--- src/rtl/uproc_pkg.sv ---
// rtl/uproc_pkg.sv - shared types and default sizes for the operand path
//
// Purpose: holds the operand register state encoding and the default
// operand width / source count used by operand_source_select and its mux.
// Ports: none (package).

package uproc_pkg;

   // Operand register occupancy: EMPTY has nothing for the ALU, FULL holds
   // one unconsumed operand.
   typedef enum logic {
      EMPTY = 1'b0,
      FULL  = 1'b1
   } sel_state_t;

   localparam int DEF_DATA_WIDTH  = 8;
   localparam int DEF_NUM_SOURCES = 8;

endpackage

--- src/rtl/source_mux_n.sv ---
// rtl/source_mux_n.sv - combinational N-to-1 operand source select
//
// Purpose: picks one DataWidth slice out of a flattened source bus.
// Indices with no matching source return all-zeros and drop in_range_o.
// Ports:
//   in_data_i  : NumSources*DataWidth flattened sources, source k at [k*DataWidth +: DataWidth]
//   sel_i      : source index
//   data_o     : selected source, or zero when sel_i is out of range
//   in_range_o : high when sel_i names an existing source

module source_mux_n
   import uproc_pkg::*;
#(
   parameter  int DataWidth  = DEF_DATA_WIDTH,
   parameter  int NumSources = DEF_NUM_SOURCES,
   localparam int SelWidth   = $clog2(NumSources)
) (
   input  logic [NumSources*DataWidth-1:0] in_data_i,
   input  logic [SelWidth-1:0]             sel_i,
   output logic [DataWidth-1:0]            data_o,
   output logic                            in_range_o
);

   // Compare against every legal index rather than slicing with sel_i
   // directly, so an index past the last source naturally falls through to
   // the zero default instead of reading beyond the bus.
   always_comb begin
      data_o     = '0;
      in_range_o = 1'b0;
      for (int k = 0; k < NumSources; k++) begin
         if (sel_i == SelWidth'(k)) begin
            data_o     = in_data_i[k*DataWidth +: DataWidth];
            in_range_o = 1'b1;
         end
      end
   end

endmodule

--- src/rtl/operand_source_select.sv ---
// rtl/operand_source_select.sv - registered operand source select with valid/ready handshake
//
// Purpose: on each accepted request, registers the operand chosen by
// SelDataSource and presents it to the ALU until it is drained. Flags
// out-of-range selects (sticky) and counts accepted requests.
// Ports:
//   clk, rst_n     : clock (rising edge), asynchronous active-low reset
//   in_data        : flattened sources, source k at [k*DataWidth +: DataWidth]
//   SelDataSource  : source index for the current request
//   in_valid       : request present
//   in_ready       : request can be accepted this cycle (combinational)
//   out_data       : registered selected operand
//   out_valid      : out_data holds an unconsumed operand
//   out_ready      : consumer takes out_data this cycle
//   hold           : freeze - no accept, no drain
//   sel_err        : sticky out-of-range select flag
//   err_clr        : synchronous clear of sel_err
//   accept_cnt     : wrapping count of accepted requests

module operand_source_select
   import uproc_pkg::*;
#(
   parameter  int DataWidth  = DEF_DATA_WIDTH,
   parameter  int NumSources = DEF_NUM_SOURCES,
   localparam int SelWidth   = $clog2(NumSources)
) (
   input  logic                            clk,
   input  logic                            rst_n,
   input  logic [NumSources*DataWidth-1:0] in_data,
   input  logic [SelWidth-1:0]             SelDataSource,
   input  logic                            in_valid,
   output logic                            in_ready,
   output logic [DataWidth-1:0]            out_data,
   output logic                            out_valid,
   input  logic                            out_ready,
   input  logic                            hold,
   output logic                            sel_err,
   input  logic                            err_clr,
   output logic [7:0]                      accept_cnt
);

   sel_state_t           state_q, state_d;
   logic [DataWidth-1:0] data_q, data_d;
   logic                 err_q, err_d;
   logic [7:0]           cnt_q, cnt_d;

   logic [DataWidth-1:0] mux_data;
   logic                 mux_in_range;
   logic                 accept;
   logic                 drain;

   source_mux_n #(
      .DataWidth  (DataWidth),
      .NumSources (NumSources)
   ) u_mux (
      .in_data_i  (in_data),
      .sel_i      (SelDataSource),
      .data_o     (mux_data),
      .in_range_o (mux_in_range)
   );

   assign out_valid  = (state_q == FULL);
   assign out_data   = data_q;
   assign sel_err    = err_q;
   assign accept_cnt = cnt_q;

   // A full register can still take a new request in the same cycle it is
   // drained, giving one operand per cycle.
   assign in_ready = !hold && (!out_valid || out_ready);
   assign accept   = in_valid && in_ready;
   assign drain    = out_valid && out_ready && !hold;

   always_comb begin
      state_d = state_q;
      data_d  = data_q;
      cnt_d   = cnt_q;
      if (accept) begin
         state_d = FULL;
         data_d  = mux_data;
         cnt_d   = cnt_q + 8'd1;
      end else if (drain) begin
         state_d = EMPTY;
      end
   end

   // A new error outranks a clear arriving in the same cycle. The clear is
   // not gated by hold.
   always_comb begin
      err_d = err_q;
      if (accept && !mux_in_range) begin
         err_d = 1'b1;
      end else if (err_clr) begin
         err_d = 1'b0;
      end
   end

   always_ff @(posedge clk or negedge rst_n) begin
      if (!rst_n) begin
         state_q <= EMPTY;
         data_q  <= '0;
         err_q   <= 1'b0;
         cnt_q   <= 8'd0;
      end else begin
         state_q <= state_d;
         data_q  <= data_d;
         err_q   <= err_d;
         cnt_q   <= cnt_d;
      end
   end

endmodule

--- config.mk ---
export PLATFORM = asap7
export DESIGN_NAME = operand_source_select
export DESIGN_NICKNAME = d
export VERILOG_FILES = /design/src/rtl/uproc_pkg.sv /design/src/rtl/source_mux_n.sv /design/src/rtl/operand_source_select.sv
export SDC_FILE = /design/constraint.sdc
export NUM_CORES = 1
export LEC_CHECK = 0
export BUFFER_PORTS_ARGS = -buffer_cell BUFx2_ASAP7_75t_R
export CORE_MARGIN = 1.2
export CORE_UTILIZATION = 45
export CORNER = TC
export DETAILED_ROUTE_END_ITERATION = 8
export PLACE_DENSITY = 0.78
export SYNTH_ARGS = -nofsm -noshare
export SYNTH_HDL_FRONTEND = slang
export SYNTH_SLANG_ARGS = --single-unit
--- constraint.sdc ---
# times in ps, capacitances in fF
create_clock -name clk -period 325 [get_ports clk]
set_clock_uncertainty 20 [all_clocks]
set_input_delay 32.5 -clock clk [delete_from_list [all_inputs] [get_ports clk]]
set_output_delay 32.5 -clock clk [all_outputs]
set_load 1 [all_outputs]
==> results of run 1 <==
[metal layers]
metal  GRT usage (%)  vias to the layer above
M5              5.59                        0
M6                 0                        0
M3              14.5                      163
M1                 -                      751
M4              4.74                       56
M2              15.0                      981
M7                 0                        -
[per-stage QoR]
stage                     instances  total power, mW  utilization (%)  setup WS [ps]  area, µm²
final                           311            0.237             70.6           21.6       28.4
after global routing            311            0.247             70.6           15.1       28.4
after CTS                       311            0.239             70.6           22.1       28.4
after detailed placement        302            0.207             68.9           23.1       27.7
after global placement          302            0.206             68.9           27.2       27.7
after floorplan                 169            0.163                -           32.2       20.0
[worst reg2reg max path, stage delays in order, from the launching register on]
cell and delay, ps:
DFFASRHQNx1_ASAP7_75t_R 73, NOR2x1_ASAP7_75t_R 26, OR4x1_ASAP7_75t_R 54, OR5x1_ASAP7_75t_R 62, OR3x1_ASAP7_75t_R 40, XNOR2x1_ASAP7_75t_R 14
[report_power, final]
part           internal [mW]  switching (mW)
Clock                 0.0110          0.0206
Combinational         0.0648          0.0450
Sequential            0.0815          0.0138
[final timing paths]
| kind | end | start | slack [ps] |
|---|---|---|---|
| max reg2reg | accept_cnt[7]$_DFFE_PN0P_ | out_valid$_DFFE_PN0P_ | 22 |
| min in group asynchronous | accept_cnt[4]$_DFFE_PN0P_ | rst_n | 12 |
| max | accept_cnt[7]$_DFFE_PN0P_ | out_valid$_DFFE_PN0P_ | 22 |
| min | out_valid$_DFFE_PN0P_ | out_ready | 3 |
| min reg2reg | out_data[2]$_DFFE_PN0P_ | out_data[2]$_DFFE_PN0P_ | 36 |
| max in group asynchronous | out_valid$_DFFE_PN0P_ | rst_n | 246 |
[cell families after synthesis]
family / count (synthesis)
xor gates and xnor gates: 6
DFF: 17
buffers and inverters: 28
AOI/OAI and AO/OA: 51
other: 2
and+or+nand+nor: 49
[registers in the layout, indices dropped and copies added (netlist names)]
| register | flops |
|---|---|
| accept_cnt | 8 |
| out_data | 8 |
| out_valid | 1 |
[timing repair]
item / in CTS / in global routing
setup buffers: 0 / 0
setup endpoints to repair: 0 / 0
resized for setup: 0 / 0
hold buffers: 5 / 0
endpoints found under the hold margin: 19 / 0
[placed cells by master, fill, tap and decap left out, drive strengths merged, types with 4 or more instances in the layout]
cell type	instances
AO22	4
DFFASRHQN	17
AO32	9
OA21	5
NOR2	5
AO221	6
INV	22
OR4	4
BUF	102
AND3	8
XNOR2	6
AO21	16
AND2	24
TIEHI	17
[area by class of cell]
class / instances / area, µm² / share of cell area (%)
tie cells: 18 / 0.787 / 2.77
clock buffers: 3 / 0.219 / 0.770
clock inverters: 1 / 0.0875 / 0.308
flip-flops and latches: 17 / 6.44 / 22.7
well taps: 46 / 1.34 / 4.72
repair buffers: 99 / 7.29 / 25.7
inverters: 21 / 0.919 / 3.23
multi-input cells: 106 / 11.3 / 39.8
==> impl_summary.md, run 1 <==
Setup path
For the worst setup path, the data arrival time is between 300 and 400 ps. The critical path goes through NOR2x1, OR4x1, OR5x1, OR3x1, XNOR2x1. The type of the worst setup path is reg2reg.

The kind of end point of the critical path is a flop. The critical path data required time is 334 ps. The gate family responsible for the most delay along the worst path is simple AND/OR/NAND/NOR gates.

The maximum single-stage delay on the critical path is 73 ps. The number of cells on the critical path is 5. In this run the worst path has a maximum fanout of 4. The combined buffer and inverter count along the critical path is 0. The worst register-to-register path has a depth of 5. The worst-path cell with the longest stage delay is DFFASRHQNx1_ASAP7_75t_R.

The worst setup path is launched from a flop.

Synthesis
The synthesized netlist contains 25 unique library cells. In the synthesized netlist, the number of instances is 153. A synthesized cell averages 0.126 µm². Of the total synthesized cell area, the portion taken by AND, OR, NAND and NOR gates is 22.7%.

The netlist area before placement is roughly 19 µm². After synthesis, the share of flip-flops with an asynchronous set or reset is 100%. Counting instances in the post-synthesis netlist gives the leading cell types as 24 x AND2x2_ASAP7_75t_R, 21 x INVx1_ASAP7_75t_R, 17 x DFFASRHQNx1_ASAP7_75t_R. The synthesized design contains 17 register bits.

The dominant cell type by area after synthesis is DFFASRHQNx1_ASAP7_75t_R. Summing the areas of all compound-gate instances in the mapped netlist gives between 30% and 40% of the synthesized area. Among all flip-flop cells after synthesis, the most frequent one is DFFASRHQNx1_ASAP7_75t_R. The portion of the post-synthesis area used by sequential elements is 33.4%. Yosys attributes the largest share of cell area to DFFASRHQNx1_ASAP7_75t_R 33%, AND2x2_ASAP7_75t_R 11%, AO21x1_ASAP7_75t_R 7.3%. The synthesized netlist devotes 0% of its cell area to adder and majority cells. For this run, the number of Yosys warnings is 1.

The dominant combinational cell family by area after synthesis is compound AO/OA/AOI/OAI gates. The top-area cell type share of the netlist area is 33.4%. The XOR/XNOR share of the synthesized area is under 10%.

By instance count, the leading cell after synthesis is AND2x2_ASAP7_75t_R.

Routing
The routed wire length on M4 is 78 µm. The iteration count of the initial detailed-routing pass is 2. The final route contains 1951 vias. The M3 routed wirelength is 216 µm. Wires add up to 531 µm. The number of violations reported at the end of detailed-routing iteration 0 is 66. The number of nets still failing antenna checks after routing is 0. The total DRC errors in the routed layout is 0.

Dividing the detail-routed via count by the number of cells gives 6.27. The highest metal layer with signal wires is M5. The routed length on M2 is about 170 µm. After detailed routing, the average wire length per cell comes to approximately 1.7 µm.

Timing
The number of slew-limit violations in the final report is 0. Setup repair after global routing left no endpoint under its margin. The fraction of the cycle the final worst path needs is just over 90%. The pin slew with the least headroom to its limit is 93.0 ps. The final hold violation count is 0. The sum of negative setup slack is 0 ps. The number of failing setup endpoints in the final timing report is 0. The final critical path time including I/O delays and setup is 303 ps.

The worst-case hold slack is just over 3 ps. The worst relative slew slack is 70.9%. Timing would allow up to approximately 3300 MHz.

CTS
The root buffer cell is BUFx2_ASAP7_75t_R. The clock tree from TritonCTS is done. The number of levels the H-tree was split into is 1. The deepest clock path buffer count is 2. Counting every sink on the clock net gives 17. For the worst-skew pair, the clock arrives at the later sink with an insertion delay of 44 ps. Counting the buffers created by CTS gives 3.

Clock-pin slew was measured on the worst setup and hold paths at ~30 ps.

Global routing
The all-layer global routing usage is between 7 and 8%. The via count of the first global-routing pass is 1838. Entering global routing, the biggest net connects 18 pins. The total overflow left after global routing is 0. The first global-routing pass estimated between 800 and 900 µm of wire.

Finish
In the final layout, the share of cells above drive strength 1 is 54.0%. Compared with the post-synthesis result, the final layout area differs by 47.4%. The layout has about 240 filler cells. The net total in the final layout is around 340.

The number of antenna diodes in the final layout is 0.

Hold path
The path class of the lowest-slack min-delay path is in2reg. The worst hold path passes through 4 cells.

Die
The count of standard-cell rows is 23. The floorplan step defined a die boundary enclosing between 70 and 80 µm². The number of top-level pins is 92. The placeable core area is between 40 and 50 µm². The height of the die is 8.94 µm. Once the floorplan was initialized, standard cells occupied a little under half of the core.

Measured along the x axis, the die boundary spans about 8.9 µm.

Place
The final weighted congestion in routability-driven placement is 0.520. The count of input and output buffers is 89. Once detailed placement completed, the half-perimeter wirelength came to 463 µm.

Job
Across the run, the number of max-cap violations was 0.

Pwr
In this run the power density over the cells is 8340 mW/mm². The cell leakage power is around 20 nW. IR analysis of the VDD net gives a maximum drop of 2.36 mV.

Run status
The flow ran to the end, and the final reports show no timing, DRC or antenna violations.
No activity file was read; power rests on OpenSTA's default activity.
==> inputs of run 2 (changes only) <==
MAX_ROUTING_LAYER = M5   (was unset)
==> run 2 against run 1 <==
Net effect: clock power barely moved; first-iteration DRC count fell by 3.0%; global-route usage rose by 2.3 points; cell count did not move; design area did not move; critical path type unchanged; fmax rose by 0.29%; register-to-register slack barely moved; sequential share of layout area did not move; utilization did not move; largest cell class unchanged; die area did not move.
==> impl_summary.md, run 2 (synthesis results as in run 1) <==
Run status
The flow ran to the end, and the final reports show no timing, DRC or antenna violations.

Setup path
The kind of end point of the critical path is a flop. The data arrival at the endpoint of the critical path is 312 ps. The critical path runs through a total of 5 cells. The critical path data required time is between 300 and 400 ps.

The type of the worst setup path is reg2reg. The gate family responsible for the most delay along the worst path is simple AND/OR/NAND/NOR gates. The worst setup path is launched from a flop. Along the worst path, the maximum fanout reaches 4. The maximum single-stage delay on the critical path is 73 ps. The combined buffer and inverter count along the critical path is 0. The worst-path cell with the longest stage delay is DFFASRHQNx1_ASAP7_75t_R. The cell depth of the worst flop-to-flop path is 5. Traced cell by cell, the critical path runs through NOR2x1, OR4x1, OR5x1, OR3x1, XNOR2x1.

Timing
The final hold violation count is 0. Setup violations remaining at the end of the flow were counted as 0. The worst pin sits at a relative slew slack of 70.2%. The number of slew-limit violations in the final report was 0. For this run, the top clock speed supported by timing is 3310 MHz.

The sum of negative setup slack is 0 ps. The final critical path time including I/O delays and setup is 303 ps. Dividing the final minimum period by the clock period gives 93.1%. At the pin with the least slew margin, the transition time is roughly 95 ps. Setup repair after global routing left no endpoint under its margin.

On the final layout, the worst hold slack is approximately 2.6 ps.

Pwr
The internal power consumption is 0.157 mW. Combinational logic burns 46.3% of the power. VDD sags by at most around 2.4 mV.

For this design the ratio of total power to cell area is 8350 mW/mm². In this run, the clock network consumes between 10% and 20% of the power. The part of the power in registers is 40.2%. Summed over all nets, the switching power comes to 0.0798 mW. Summed over all cells, the static leakage comes to around 20 nW. The fraction of power spent switching nets is 33.6%.

Job
The max-cap check violation count is 0.

Finish
In the layout the commonest cells are 97 x BUFx2_ASAP7_75t_R, 24 x AND2x2_ASAP7_75t_R, 21 x INVx1_ASAP7_75t_R, 17 x DFFASRHQNx1_ASAP7_75t_R, 17 x TIEHIx1_ASAP7_75t_R. The net total in the final layout is around 340. Leaving out fill and tap cells, the most frequent cell in the layout is BUFx2_ASAP7_75t_R. For this run, the share of the core covered by cells in the final layout is 70.6%. Compared with the post-synthesis result, the final layout area differs by 47.4%. The count of antenna diodes in the layout is 0. Of the cells placed in the final design, the portion with a size suffix greater than 1 is 54.0%.

Routing
The mean number of vias per cell is around 6.3. Summed over all layers, the routed wires come to 530 µm. The final routed wire length divided by cell count is about 1.7 µm. The number of violations reported at the end of detailed-routing iteration 0 is 64. Across all layers, the routed design uses a little under 2000 vias. The iteration count of the initial detailed-routing pass is 3.

The routed wire length on M4 is 67 µm. The number of nets still failing antenna checks after routing is 0. After detailed routing, the M3 layer carries 215 µm of wire. The total DRC errors in the routed layout is 0. After detailed routing, the wire length on M2 is 184 µm.

Global routing
The first global-routing pass estimated 801 µm of wire. The global route total overflow is 0. Entering global routing, the biggest net connects 18 pins. The via count of the first global-routing pass came to approximately 1900. Global routing consumed, over all layers together, 10.3% of the routing resources.

CTS
The post-cts sizing count is 0. TritonCTS built the clock tree. After clock tree synthesis, the clock-pin slew on the worst setup and hold paths is 30 ps.

The clock drives 17 sinks. The clock passes through at most 2 buffers. The number of buffers added by the clock tree synthesis step is 3. For the worst-skew pair, the clock arrives at the later sink with an insertion delay of 44 ps. The number of levels the H-tree was split into is 1. In this run the clock root is driven by a BUFx2_ASAP7_75t_R.

Die
The floorplan has 23 rows. The die covers roughly 80 µm². The placeable core area is between 40 and 50 µm². The floorplan step set the die width to 8.94 µm. From bottom edge to top edge, the die measures ~9 µm. The initial cell density of the core is 47.9%. The number of top-level pins is 92.

Place
The HPWL after detailed placement is 465 µm. During placement, the flow inserted port buffers numbering slightly below 90. The final weighted congestion in routability-driven placement is 0.565.

Hold path
The tightest min-delay check is of the in2reg type. Along the worst hold path, the cell count comes to 4.
[run 2: cell counts in the layout (fill, tap and decap cells not counted)]
No cell type changed its count.
[run 2: worst min-delay path, stage by stage]
cell and delay, ps:
BUFx2_ASAP7_75t_R 14, NOR2x1_ASAP7_75t_R 12, NOR2x1_ASAP7_75t_R 16, OAI21x1_ASAP7_75t_R 11
[run 2: power groups by stage]
stage / Clock (mW) / Combinational, mW / Sequential (mW)
after global routing: 0.0343 / 0.116 / 0.0968
after floorplan: 0 / 0.0677 / 0.0956
after detailed placement: 0 / 0.110 / 0.0976
final: 0.0320 / 0.110 / 0.0953
after global placement: 0 / 0.109 / 0.0972
after CTS: 0.0322 / 0.111 / 0.0956
[run 2: what timing repair did]
item | CTS | global route
hold endpoints to repair | 19 | 0
hold buffers | 5 | 0
setup buffers | 0 | 0
[run 2: metal layers]
| layer | part of all wire (%) | global-route usage (%) |
|---|---|---|
| M6 | 0 | - |
| M2 | 35 | 15.3 |
| M7 | 0 | - |
| M5 | 12 | 5.92 |
| M3 | 41 | 14.2 |
| M4 | 13 | 3.91 |
[run 2: metrics by stage]
stage | std cells | instance area (µm²) | setup WS (ps) | total power, mW
after floorplan | 169 | 20.0 | 32.2 | 0.163
after global placement | 302 | 27.7 | 27.2 | 0.206
after detailed placement | 302 | 27.7 | 23.2 | 0.207
after CTS | 311 | 28.4 | 22.2 | 0.239
after global routing | 311 | 28.4 | 15.0 | 0.247
final | 311 | 28.4 | 22.5 | 0.237
[run 2: area by class of cell]
type                    count  area (µm²)
clock buffers               3       0.219
clock inverters             1      0.0875
fillers                   243        11.8
inverters                  21       0.919
multi-input cells         106        11.3
flip-flops and latches     17        6.44
well taps                  46        1.34
tie cells                  18       0.787
repair buffers             99        7.29
[run 2: worst paths after layout]
| kind | start | end | slack, ps |
|---|---|---|---|
| max reg2reg | out_valid$_DFFE_PN0P_ | accept_cnt[7]$_DFFE_PN0P_ | 22 |
| min in group asynchronous | rst_n | accept_cnt[4]$_DFFE_PN0P_ | 12 |
| max in group asynchronous | rst_n | out_valid$_DFFE_PN0P_ | 246 |
| max | out_valid$_DFFE_PN0P_ | accept_cnt[7]$_DFFE_PN0P_ | 22 |
| min | out_ready | out_valid$_DFFE_PN0P_ | 3 |
| min reg2reg | out_data[2]$_DFFE_PN0P_ | out_data[2]$_DFFE_PN0P_ | 36 |
